==> config.mk <==
export PLATFORM = ihp-sg13g2
export DESIGN_NAME = request_scheduler
export DESIGN_NICKNAME = d
export VERILOG_FILES = /design/src/rtl/request_scheduler.sv
export SDC_FILE = /design/constraint.sdc
export NUM_CORES = 1
export LEC_CHECK = 0
export BUFFER_PORTS_ARGS = -buffer_cell sg13g2_buf_2
export CAP_MARGIN = 20
export CORE_ASPECT_RATIO = 0.8
export CORE_MARGIN = 35
export CORE_UTILIZATION = 52
export CTS_CLUSTER_SIZE = 7
export DETAILED_ROUTE_END_ITERATION = 16
export PLACE_DENSITY = 0.8
export SYNTH_ARGS = -nofsm -noshare
export SYNTH_HDL_FRONTEND = slang
export SYNTH_SLANG_ARGS = --single-unit
==> constraint.sdc <==
create_clock -name clk -period 1.4 [get_ports clk]
set_clock_uncertainty 0.1 [all_clocks]
set_input_delay 0.28 -clock clk [delete_from_list [all_inputs] [get_ports clk]]
set_output_delay 0.28 -clock clk [all_outputs]
set_load 0.03 [all_outputs]
==> src/rtl/request_scheduler.sv <==
// Request scheduler: sticky pending bits, grant capture and
// valid/ready/done handshake with one shared service unit.
module request_scheduler #(
  parameter int N       = 8,
  parameter int TIMEOUT = 15,
  parameter int TW      = 4
) (
  input  logic         clk,
  input  logic         rst_n,
  input  logic [N-1:0] req_pulse,
  output logic [N-1:0] arb_req,
  input  logic [N-1:0] arb_grant,
  output logic         svc_valid,
  input  logic         svc_ready,
  output logic [N-1:0] svc_onehot,
  output logic [2:0]   svc_id,
  input  logic         svc_done,
  output logic         busy,
  output logic         overflow,
  output logic         timeout_err
);

  typedef enum logic [1:0] {
    IDLE,
    OFFER,
    SERVE
  } state_t;

  state_t          state;
  state_t          nxt;
  logic [N-1:0]    pending;
  logic [N-1:0]    clr;
  logic [N-1:0]    g;
  logic            g_ok;
  logic            to_hit;
  logic            at_lim;
  logic [TW-1:0]   cnt;

  function automatic logic [2:0] enc(input logic [N-1:0] v);
    logic [2:0] id;
    id = '0;
    for (int i = 0; i < N; i++) begin
      if (v[i]) id = 3'(i);
    end
    return id;
  endfunction

  // Masked grant, one-hot qualification and the accept-time clear.
  always_comb begin
    g      = arb_grant & pending;
    g_ok   = (g != '0) && ((g & (g - 1'b1)) == '0);
    clr    = '0;
    if (state == OFFER && svc_ready) clr = svc_onehot;
    at_lim = (cnt == TW'(TIMEOUT - 1));
    to_hit = (state == SERVE) && !svc_done && at_lim;
  end

  // Next-state logic; done beats a same-cycle timeout.
  always_comb begin
    nxt = state;
    unique case (state)
      IDLE:    if (g_ok) nxt = OFFER;
      OFFER:   if (svc_ready) nxt = SERVE;
      SERVE:   if (svc_done || at_lim) nxt = IDLE;
      default: nxt = IDLE;
    endcase
  end

  // State register.
  always_ff @(posedge clk or negedge rst_n) begin
    if (!rst_n) state <= IDLE;
    else        state <= nxt;
  end

  // Sticky pending bits; a new pulse wins over the clear.
  always_ff @(posedge clk or negedge rst_n) begin
    if (!rst_n) begin
      pending  <= '0;
      overflow <= 1'b0;
    end else begin
      pending  <= (pending & ~clr) | req_pulse;
      overflow <= |(req_pulse & pending & ~clr);
    end
  end

  // Offered source id, latched in IDLE and dropped on SERVE exit.
  always_ff @(posedge clk or negedge rst_n) begin
    if (!rst_n) begin
      svc_onehot <= '0;
      svc_id     <= '0;
    end else if (state == IDLE && g_ok) begin
      svc_onehot <= g;
      svc_id     <= enc(g);
    end else if (state == SERVE && nxt == IDLE) begin
      svc_onehot <= '0;
      svc_id     <= '0;
    end
  end

  // Service age counter and timeout pulse.
  always_ff @(posedge clk or negedge rst_n) begin
    if (!rst_n) begin
      cnt         <= '0;
      timeout_err <= 1'b0;
    end else begin
      timeout_err <= to_hit;
      if (state == OFFER && svc_ready) cnt <= '0;
      else if (state == SERVE)         cnt <= cnt + 1'b1;
    end
  end

  assign arb_req   = pending;
  assign svc_valid = (state == OFFER);
  assign busy      = (state != IDLE);

endmodule

==> ihp-sg13g2_excerpts/config.mk <==
# Excerpt of ihp-sg13g2/config.mk
# The design's config.mk overrides what is set with ?=.
export DONT_USE_CELLS += \
sg13g2_lgcp_1 \
sg13g2_sighold \
sg13g2_slgcp_1 \
sg13g2_dfrbp_2
export MIN_ROUTING_LAYER    ?= Metal2
export MAX_ROUTING_LAYER    ?= Metal5
==> ihp-sg13g2_excerpts/tech.lef <==
# Excerpt of ihp-sg13g2/lef/sg13g2_tech.lef
LAYER Metal1
  TYPE ROUTING ;
  DIRECTION HORIZONTAL ;
  PITCH 0.42 ;
  WIDTH 0.16 ;
END Metal1
LAYER Metal2
  TYPE ROUTING ;
  DIRECTION VERTICAL ;
  PITCH 0.48 ;
  WIDTH 0.20 ;
END Metal2
LAYER Metal3
  TYPE ROUTING ;
  DIRECTION HORIZONTAL ;
  PITCH 0.42 ;
  WIDTH 0.20 ;
END Metal3
LAYER Metal4
  TYPE ROUTING ;
  DIRECTION VERTICAL ;
  PITCH 0.48 ;
  WIDTH 0.20 ;
END Metal4
LAYER Metal5
  TYPE ROUTING ;
  DIRECTION HORIZONTAL ;
  PITCH 0.42 ;
  WIDTH 0.20 ;
END Metal5
# Excerpt of ihp-sg13g2/lef/sg13g2_stdcell.lef
SITE CoreSite
  CLASS CORE ;
  SIZE 0.48 BY 3.78 ;
END CoreSite
==> ihp-sg13g2_excerpts/setRC.tcl <==
# Excerpt of ihp-sg13g2/setRC.tcl
# Resistance in kohm and capacitance in pF, per um of wire. Final timing uses extracted values instead.
set_layer_rc -layer Metal2 -resistance 2.53519E-03 -capacitance 1.69121E-04
set_layer_rc -layer Metal3 -resistance 1.54329E-03 -capacitance 1.82832E-04
set_layer_rc -layer Metal4 -resistance 6.31424E-04 -capacitance 1.66454E-04
set_layer_rc -layer Metal5 -resistance 6.84051E-04 -capacitance 8.57431E-05
set_wire_rc -signal -resistance 2.07259E-03 -capacitance 1.73072E-04
set_wire_rc -clock -resistance 2.48603E-03 -capacitance 1.44812E-04
==> ihp-sg13g2_excerpts/cells.lib <==
/* An excerpt, not the whole library; the values are those that the flow read. Cells: for some kinds
   of gate, the type with the most total area after synthesis of run 1. It also covers part of the
   worst setup path after synthesis of run 1. Some of that path's arcs have their delay table, with
   only the index points near the path's slews and loads. Other cells, attributes and tables are
   omitted. */
/* ihp-sg13g2/lib/sg13g2_stdcell_typ_1p20V_25C.lib */
library (sg13g2_stdcell_typ_1p20V_25C) {
  delay_model : table_lookup;
  capacitive_load_unit (1,pf);
  leakage_power_unit : "1pW";
  time_unit : "1ns";
  voltage_unit : "1V";
  input_threshold_pct_fall : 50;
  input_threshold_pct_rise : 50;
  nom_temperature : 25;
  nom_voltage : 1.2;
  output_threshold_pct_fall : 50;
  output_threshold_pct_rise : 50;
  slew_lower_threshold_pct_fall : 20;
  slew_lower_threshold_pct_rise : 20;
  slew_upper_threshold_pct_fall : 80;
  slew_upper_threshold_pct_rise : 80;
  operating_conditions (sg13g2_stdcell_typ_1p20V_25C) {
    process : 1;
    temperature : 25;
    voltage : 1.2;
  }
  lu_table_template (TIMING_DELAY_7x7ds1) {
    variable_1 : input_net_transition;
    variable_2 : total_output_net_capacitance;
  }
  cell (sg13g2_and2_1) {
    area : 9.072;
    pin (X) {
      direction : "output";
      function : "(A*B)";
      max_capacitance : 0.3;
      timing () {
        related_pin : "B";
        timing_sense : positive_unate;
        timing_type : combinational;
        cell_rise (TIMING_DELAY_7x7ds1) {
          index_1 ("0.174, 0.3294, 0.6408");
          index_2 ("0.001, 0.0234");
          values ( \
            "0.12286, 0.19369", \
            "0.153264, 0.226618", \
            "0.194895, 0.275986" \
          );
        }
      }
    }
    pin (A) {
      direction : "input";
      capacitance : 0.00254256;
    }
    pin (B) {
      direction : "input";
      capacitance : 0.00253612;
    }
  }
  cell (sg13g2_buf_1) {
    area : 7.2576;
    pin (X) {
      direction : "output";
      function : "A";
      max_capacitance : 0.3;
      timing () {
        related_pin : "A";
        timing_sense : positive_unate;
        timing_type : combinational;
        cell_rise (TIMING_DELAY_7x7ds1) {
          index_1 ("0.0186, 0.0966");
          index_2 ("0.001, 0.0234, 0.039");
          values ( \
            "0.0497009, 0.115315, 0.158891", \
            "0.0829743, 0.149228, 0.192875" \
          );
        }
      }
    }
    pin (A) {
      direction : "input";
      capacitance : 0.00226339;
    }
  }
  cell (sg13g2_dfrbpq_1) {
    area : 48.9888;
    cell_leakage_power : 510.516;
    pin (Q) {
      direction : "output";
      function : "IQ";
      max_capacitance : 0.3;
      timing () {
        related_pin : "CLK";
        timing_sense : non_unate;
        timing_type : rising_edge;
        cell_rise (TIMING_DELAY_7x7ds1) {
          index_1 ("0.0186, 0.0966");
          index_2 ("0.001, 0.0234");
          values ( \
            "0.156312, 0.221556", \
            "0.193883, 0.259702" \
          );
        }
      }
    }
    pin (CLK) {
      direction : "input";
      capacitance : 0.00276968;
    }
    pin (D) {
      direction : "input";
      capacitance : 0.00141962;
    }
    pin (RESET_B) {
      direction : "input";
      capacitance : 0.00508666;
    }
    ff (IQ,IQN) {
      clear : "RESET_B'";
      clocked_on : "CLK";
      next_state : "D";
    }
  }
  cell (sg13g2_mux2_1) {
    area : 18.144;
    cell_leakage_power : 246.339;
    pin (X) {
      direction : "output";
      function : "(!S*A0)+(S*A1)";
      max_capacitance : 0.3;
    }
    pin (A0) {
      direction : "input";
      capacitance : 0.00278055;
    }
    pin (A1) {
      direction : "input";
      capacitance : 0.00288461;
    }
    pin (S) {
      direction : "input";
      capacitance : 0.00505031;
    }
  }
  cell (sg13g2_nand2_1) {
    area : 7.2576;
    cell_leakage_power : 81.2456;
    pin (Y) {
      direction : "output";
      function : "!(A*B)";
      max_capacitance : 0.3;
      timing () {
        related_pin : "B";
        timing_sense : negative_unate;
        timing_type : combinational;
        cell_fall (TIMING_DELAY_7x7ds1) {
          index_1 ("0.0186, 0.0966, 0.174");
          index_2 ("0.001, 0.0234");
          values ( \
            "0.0350609, 0.128175", \
            "0.0596944, 0.16506", \
            "0.0739712, 0.196359" \
          );
        }
      }
    }
    pin (A) {
      direction : "input";
      capacitance : 0.00288593;
    }
    pin (B) {
      direction : "input";
      capacitance : 0.00297812;
    }
  }
  cell (sg13g2_nand3_1) {
    area : 9.072;
    pin (Y) {
      direction : "output";
      function : "!(A*B*C)";
      max_capacitance : 0.3;
      timing () {
        related_pin : "C";
        timing_sense : negative_unate;
        timing_type : combinational;
        cell_rise (TIMING_DELAY_7x7ds1) {
          index_1 ("0.0186, 0.0966");
          index_2 ("0.001, 0.0234, 0.039");
          values ( \
            "0.0313866, 0.0958941, 0.139441", \
            "0.0617536, 0.139592, 0.184045" \
          );
        }
      }
    }
    pin (A) {
      direction : "input";
      capacitance : 0.00287977;
    }
    pin (B) {
      direction : "input";
      capacitance : 0.00300949;
    }
    pin (C) {
      direction : "input";
      capacitance : 0.00297917;
    }
  }
  cell (sg13g2_nand4_1) {
    area : 10.8864;
    pin (Y) {
      direction : "output";
      function : "!(A*B*C*D)";
      max_capacitance : 0.3;
      timing () {
        related_pin : "C";
        timing_sense : negative_unate;
        timing_type : combinational;
        cell_fall (TIMING_DELAY_7x7ds1) {
          index_1 ("0.0186, 0.0966, 0.174");
          index_2 ("0.001, 0.0234");
          values ( \
            "0.0791897, 0.257114", \
            "0.10484, 0.287102", \
            "0.122763, 0.31317" \
          );
        }
      }
    }
    pin (A) {
      direction : "input";
      capacitance : 0.00287103;
    }
    pin (B) {
      direction : "input";
      capacitance : 0.00301034;
    }
    pin (C) {
      direction : "input";
      capacitance : 0.00302907;
    }
    pin (D) {
      direction : "input";
      capacitance : 0.00299934;
    }
  }
  cell (sg13g2_nor2b_1) {
    area : 9.072;
    cell_leakage_power : 130.258;
    pin (Y) {
      direction : "output";
      function : "!(A+!B_N)";
      max_capacitance : 0.3;
      timing () {
        related_pin : "B_N";
        timing_sense : positive_unate;
        timing_type : combinational;
        cell_rise (TIMING_DELAY_7x7ds1) {
          index_1 ("0.0186, 0.0966, 0.174");
          index_2 ("0.0234, 0.039, 0.0648");
          values ( \
            "0.203199, 0.292994, 0.441362", \
            "0.236985, 0.327056, 0.475574", \
            "0.258726, 0.348764, 0.49739" \
          );
        }
      }
    }
    pin (A) {
      direction : "input";
      capacitance : 0.00292348;
    }
    pin (B_N) {
      direction : "input";
      capacitance : 0.00226593;
    }
  }
}
Cells and area after synthesis of run 1, for the excerpt's cell types
{ "synth_cell_usage": {"columns": ["lib_cell", "count", "area_um2"], "rows": [
  ["dfrbpq_1", 27, 1322.7],
  ["mux2_1", 10, 181.4],
  ["nand2_1", 19, 137.9],
  ["nor2b_1", 13, 117.9],
  ["and2_1", 7, 63.5],
  ["nand4_1", 5, 54.4],
  ["nand3_1", 5, 45.4],
  ["buf_1", 2, 14.5],
  ["types not in the excerpt (16)", 60, 580.5],
  ["total", 148, 2518.2]
]} }

Worst setup path after synthesis of run 1, arc by arc
Ideal clock, no wire load.
{ "synth_launch": {"path_kind": "register to register", "launch_clk_at_ns": 0.0000} }
{ "synth_arcs": {"columns": ["lib_cell", "pins", "edges", "in_slew_ns", "output_load_pF", "arc_delay_ns"], "rows": [
  ["dfrbpq_1", "CLK to Q", "rise to rise", 0.0000, 0.0100, 0.1736],
  ["nor2b_1", "B_N to Y", "rise to rise", 0.0518, 0.0355, 0.2874],
  ["and2_1", "B to X", "rise to rise", 0.3052, 0.0023, 0.1528],
  ["buf_1", "A to X", "rise to rise", 0.0316, 0.0212, 0.1146],
  ["buf_2", "A to X", "rise to rise", 0.0952, 0.0296, 0.1372],
  ["nand2_1", "B to Y", "rise to fall", 0.0721, 0.0056, 0.0729],
  ["nand3_1", "C to Y", "fall to rise", 0.0667, 0.0031, 0.0570],
  ["nand4_1", "C to Y", "rise to fall", 0.0523, 0.0014, 0.0937]
]} }
{ "synth_path_end": {"arrival_time_ns": 1.0892, "required_time_ns": 1.1674, "setup_slack_ns": 0.0782} }

==> results of run 1 <==
-- worst max path at each step --
| stage | from | to | slack, ns | depth (start not counted) |
|---|---|---|---|---|
| floorplan | state[0] | overflow | 0.08 | 7 |
| global placement | arb_grant[6] | svc_id[0] | 0.04 | 7 |
| detailed placement | arb_grant[6] | svc_onehot[2] | -0.005 | 7 |
| CTS | state[0] | overflow | 0.08 | 5 |
| global route | arb_req[7] | svc_onehot[2] | 0.001 | 6 |
| finish | arb_req[7] | svc_onehot[4] | 0.1 | 6 |
-- logic make-up after synthesis --
logic type	after synthesis	share of synthesized area [%]
AO/OA/AOI/OAI	30	12.2
XOR/XNOR	3	1.73
buffers and inverters	12	3.24
flip-flops	27	52.5
multiplexers	10	7.21
AND/OR/NAND/NOR	66	23.1
-- critical path, cell delays in order (launching register included) --
cell and delay [ns]:
dfrbpq_1 0.23, a22oi_1 0.16, a21oi_1 0.08, nor4_2 0.18, nand3_1 0.13, buf_2 0.16, mux2_1 0.15
-- per-stage QoR --
stage,setup TNS (ns),hold WS (ns),total power [uW],worst slack [ns],instances
2_1_floorplan,0,0.196,1520,0.0782,148
6_report,0,0.128,1980,0.0986,205
5_1_grt,0,0.124,2060,0.00137,205
4_1_cts,0,0.120,1990,0.0796,205
3_3_place_gp,0,0.198,1680,0.0409,199
3_5_place_dp,-0.00870,0.220,1700,-0.00486,199
-- where the power goes --
part	internal, uW	switching, uW
Sequential	1200	81.3
Combinational	178	221
Clock	134	161
Total	1520	464
-- cell type report --
class                      count  area [sq um]
sequential                    27          1320
clock inverter                 1          5.44
inverter                       8          43.5
timing repair buffer          55           483
multi-input combinational    109          1130
fill                         218          1360
clock buffer                   5          72.6
-- Yosys cell counts, drive strengths merged, types with 4 or more instances --
cell type and instances:
nand2 19, nand3 5, a21o 8, mux2 10
o21ai 8, and2 7, nand4 5, nor2 8
nor2b 13, buf 4, inv 8, a22oi 4
a21oi 10, dfrbpq 27
-- state kept, by name (all words and copies together) (netlist names) --
name,cells
timeout_err,1
arb_req,8
svc_id,3
state,2
overflow,1
svc_onehot,8
cnt,4
-- per-layer routing --
metal   track usage (%)  up-vias  wire, microns
Metal5                0        -              0
Metal4           0.0672        0            106
Metal3             7.02       18           2690
Metal2             9.44      551           3090
Metal1                -      647              -
-- timing repair --
| item | in CTS | in global routing |
|---|---|---|
| gates resized for setup | 0 | 3 |
| hold endpoints to repair | 0 | 0 |
| endpoints found under the setup margin | 0 | 5 |
| setup buffers | 0 | 0 |
==> impl_metrics.py, run 1 <==
metrics = {
    "outcome": {
        "status": "completed",
    },
    "critical_path": {
        "reg2reg_depth": 6,
        "crit_path_end_kind": "flop",
        "path_max_fanout": 7,
        "cp.required_ns": 1.38,
        "crit_type": "reg -> reg",
        "r2r_start": "arb_req[7]",
        "r2r_end": "svc_onehot[4]",
        "arrival_ns": 1.28,
        "r2r_slack_ns": 0.1,
        "start_kind": "flop",
    },
    "synthesis": {
        "synth-main-ff-cell": "dfrbpq_1",
        "netlist_instances": 148,
        "netlist_area_sq_um": 2520,
        "yosysTopAreaCell": "dfrbpq_1",
        "synth_top_area_share_pct": 52.5,
        "syn_nets": 168,
        "yosysWarnings": 1,
        "synth_cell_type_count": 24,
        "syn_avg_cell_area_sq_um": 17.0,
        "synth_seq_cells": 27,
        "ys_seq_area_share_pct": 52.5,
        "synth.top_cells.by_area": "dfrbpq_1 (53%), mux2_1 (7.2%), nand2_1 (5.5%), nor2b_1 (4.7%), a21o_1 (4.0%)",
    },
    "floorplan": {
        "num_rows": 15,
        "io_pins": 43,
        "tap_cells": 0,
        "core_sq_um": 4410,
        "die_h_microns": 132,
        "dieWidth_microns": 148,
        "die_area_sq_um": 19500,
        "start_util_pct": 57.1,
    },
    "sta": {
        "drv_fanout": 0,
        "post-route-period-util_pct": 93.0,
        "hold_viol": 0,
        "fin_crit_ns": 1.30,
        "finalSetupViolCount": 0,
        "tightest_slew_ns": 0.226,
        "rsz0062_at_grt": "no",
        "fmax_mhz": 768,
        "slew_violations": 0,
        "maxSlewHeadroom_pct": 91.0,
    },
    "drt": {
        "first_iter_violations": 91,
        "postRouteAntennaNets": 0,
        "drt_pass1_iterations": 4,
        "drcViolationCount": 0,
        "num_vias": 1216,
        "routed_wl_mm": 5.89,
        "post_drt_wl_per_cell_microns": 28.7,
        "via_per_inst": 5.93,
    },
    "grt": {
        "grt_max_degree": 9,
        "grtUsageTotal_pct": 4.07,
        "grt_pass1_vias": 1222,
        "overflow": 0,
        "grt_pass1_wl_mm": 8.65,
        "grt_antenna_before_repair": 0,
    },
    "cells_and_area": {
        "fin_util_pct": 69.3,
        "final_layout_size_suffix_gt1_share_pct": 26.3,
        "nNetsFinal": 226,
        "antenna_cells": 0,
        "final_area_sq_um": 3050,
        "final_common_cell": "buf_2",
        "mostFrequentLayoutCells": "buf_2 (46), dfrbpq_1 (27), nand2_1 (19)",
        "areaGrowthSynthToFinish_pct": 21.3,
    },
    "power": {
        "power_leakage_uw": 0.102,
        "powerDensity_nw_per_um2": 648,
        "irDropWorstVdd_mv": 4.44,
    },
    "hold_path": {
        "whs_path_depth": 2,
        "hold_path.class": "in -> reg",
        "hold_start": "svc_ready",
        "whs_endpoint": "state[0]",
    },
    "clock_network": {
        "htreeDepth": 2,
        "cts_buffers": 5,
        "path_clk_slew_ns": 0.05,
        "cts_sinks": 27,
        "postCtsHoldBufs": 0,
        "clock_path_buffers": 2,
        "insertion_delay_ns": 0.20,
        "clockRootBuffer": "buf_4",
        "cts_tree": "built",
    },
    "place": {
        "portBuffers": 42,
        "place_congestion": 0.496,
        "placed_cell_area_sq_um": 2960,
        "place_hpwl_mm": 4.99,
    },
    "flow_run": {
        "drv_cap": 0,
    },
}
Power figures use the tool's default switching activity.
==> run 2: changes to the inputs <==
- ABC_AREA: not set -> 1
- CORE_UTILIZATION: 52 -> 53
- PLACE_DENSITY: 0.8 -> 0.81
==> impl_metrics.py, run 2 <==
metrics = {
    "clock_network": {
        "cts_tree": "built",
        "clock_path_buffers": 2,
        "cts_buffers": 5,
        "htreeDepth": 2,
        "cts_resized": 0,
        "postCtsHoldBufs": 0,
        "cts_sinks": 27,
        "path_clk_slew_ns": 0.05,
        "post-cts-setup-buffers": 0,
        "clockRootBuffer": "buf_4",
        "insertion_delay_ns": 0.19,
    },
    "cells_and_area": {
        "final_common_cell": "buf_2",
        "areaGrowthSynthToFinish_pct": 16.4,
        "final_layout_size_suffix_gt1_share_pct": 40.5,
        "nNetsFinal": 243,
        "mostFrequentLayoutCells": "buf_2 (42), nand2_2 (28), dfrbpq_1 (27)",
        "antenna_cells": 0,
    },
    "critical_path": {
        "endpoint": "svc_onehot[5]",
        "cpLargestDelayFamily": "simple AND/OR/NAND/NOR gates",
        "cpPeakStageDelay_ns": 0.20,
        "crit_top_cell": "nand2_2",
        "crit_chain": "nand2_2 -> nor2_1 -> nor3_1 -> nor2b_2 -> nand2_2 -> buf_1 -> nand3_1 -> nand2_2",
        "start_kind": "flop",
        "reg2reg_depth": 8,
        "path_max_fanout": 7,
        "crit_path_end_kind": "flop",
        "r2r_slack_ns": 0.14,
        "cp.required_ns": 1.38,
        "crit_type": "reg -> reg",
        "cp-startpoint": "arb_req[2]",
        "worst-path-stages": 8,
        "r2r_start": "arb_req[2]",
        "cp_slowest_cell": "dfrbpq_1",
        "arrival_ns": 1.24,
        "r2r_end": "svc_onehot[5]",
        "worst-path-buf-inv": 1,
    },
    "floorplan": {
        "tap_cells": 0,
        "num_rows": 16,
        "core_sq_um": 4760,
        "dieWidth_microns": 149,
        "die_area_sq_um": 19900,
        "start_util_pct": 55.8,
        "die_h_microns": 133,
        "io_pins": 43,
    },
    "power": {
        "powerDensity_nw_per_um2": 589,
        "irDropWorstVdd_mv": 3.58,
        "power_leakage_uw": 0.121,
        "finalPower_uw": 1820,
    },
    "synthesis": {
        "netlist_instances": 171,
        "synth_top_area_share_pct": 49.8,
        "syn_nets": 191,
        "synth-main-ff-cell": "dfrbpq_1",
        "ys_seq_area_share_pct": 49.8,
        "synthTopCellsByCount": "nand2_2 (28), dfrbpq_1 (27), nand2_1 (23)",
        "syn_avg_cell_area_sq_um": 15.5,
        "yosysWarnings": 1,
        "synth_seq_cells": 27,
        "yosysTopAreaCell": "dfrbpq_1",
        "netlist_area_sq_um": 2660,
        "synth.most_common_cell": "nand2_2",
        "synth_cell_type_count": 22,
        "synth.top_cells.by_area": "dfrbpq_1 (50%), nand2_2 (11%), nand2_1 (6.3%), nand3_1 (4.4%), o21ai_1 (4.4%)",
    },
    "place": {
        "place_congestion": 0.524,
        "portBuffers": 42,
        "place_hpwl_mm": 5.07,
    },
    "sta": {
        "fmax_mhz": 795,
        "rsz0062_at_grt": "no",
        "maxSlewHeadroom_pct": 90.3,
        "post-route-period-util_pct": 89.9,
        "tightest_slew_ns": 0.243,
        "fin_crit_ns": 1.26,
        "hold_viol": 0,
        "finalSetupViolCount": 0,
        "slew_violations": 0,
        "tns_ns": 0,
        "drv_fanout": 0,
    },
    "drt": {
        "first_iter_violations": 41,
        "routed_wl_mm": 6.00,
        "drcViolationCount": 0,
        "drt_pass1_iterations": 4,
        "num_vias": 1252,
        "postRouteAntennaNets": 0,
        "post_drt_wl_per_cell_microns": 27.0,
        "via_per_inst": 5.64,
    },
    "grt": {
        "grt_antenna_before_repair": 0,
        "grt_max_degree": 9,
        "overflow": 0,
        "grtUsageTotal_pct": 4.17,
        "grt_pass1_wl_mm": 9.01,
        "grt_pass1_vias": 1310,
    },
    "outcome": {
        "status": "completed",
    },
    "flow_run": {
        "drv_cap": 0,
    },
    "hold_path": {
        "hold_path.class": "in -> reg",
    },
}
run 2: changes by cell type after synthesis, moves of 4 or more:
| cell | previous run | this run |
|---|---|---|
| nand4_1 | 5 | 1 |
| nand2b_2 | 0 | 5 |
| mux2_1 | 10 | 0 |
| nand2_2 | 0 | 28 |
| inv_1 | 8 | 20 |
| and2_1 | 7 | 0 |
| nand3_1 | 5 | 13 |
| nand2_1 | 19 | 23 |
| o21ai_1 | 8 | 13 |
| a21o_1 | 8 | 0 |
| a22oi_1 | 4 | 0 |
| nor2_2 | 0 | 4 |
| nor2b_1 | 13 | 0 |
run 2: power by group:
group	switching [uW]	internal [uW]	total, uW
Combinational	192	119	311
Clock	158	134	292
Sequential	55.7	1160	1220
Total	406	1420	1820
run 2: cell families after synthesis:
| kind of cell | synth area share, % |
|---|---|
| buffers and inverters | 8.60 |
| and+or+nand+nor | 33.9 |
| DFF | 49.8 |
| xor gates and xnor gates | 0.546 |
| AOI/OAI and AO/OA | 7.17 |
run 2: cell type report:
cell class / count / area, sq um
Multi-Input combinational cell: 117 / 1110
Inverter: 24 / 145
Clock buffer: 5 / 72.6
Clock inverter: 1 / 5.44
Fill cell: 253 / 1670
Timing Repair Buffer: 48 / 441
Sequential cell: 27 / 1320
run 2: worst min path at each step:
stage	slack [ns]	to	cells past startpoint	start
after floorplan	0.17	cnt[3]	2	cnt[3]
final	0.11	timeout_err	2	svc_done
after global routing	0.09	timeout_err	2	svc_done
after CTS	0.10	timeout_err	2	svc_done
after detailed placement	0.18	svc_id[2]	2	svc_id[2]
after global placement	0.18	svc_id[2]	2	svc_id[2]
run 2: metrics by stage:
stage	instances	cell area (sq um)	worst slack [ns]	hold WS, ns	utilization (%)
2_1_floorplan	171	2660	0.314	0.171	-
3_3_place_gp	216	3020	0.0980	0.181	63.3
3_5_place_dp	216	3020	0.0365	0.185	63.3
4_1_cts	222	3090	0.168	0.103	65.0
5_1_grt	222	3090	0.0595	0.0946	65.0
6_report	222	3090	0.142	0.112	65.0
run 2: worst register-to-register path: cells and delay by family (launching register included):
family / cells / stage delay (ns)
buffers and inverters: 1 / 0.17
flip-flops: 1 / 0.20
AND/OR/NAND/NOR: 7 / 0.67
run 2: per-layer routing:
| metal | GRT usage (%) | wire length, microns | vias to the layer above |
|---|---|---|---|
| Metal5 | 0 | 0 | - |
| Metal4 | 0 | 135 | 0 |
| Metal3 | 6.20 | 2510 | 33 |
| Metal2 | 11.0 | 3360 | 559 |
| Metal1 | - | - | 660 |
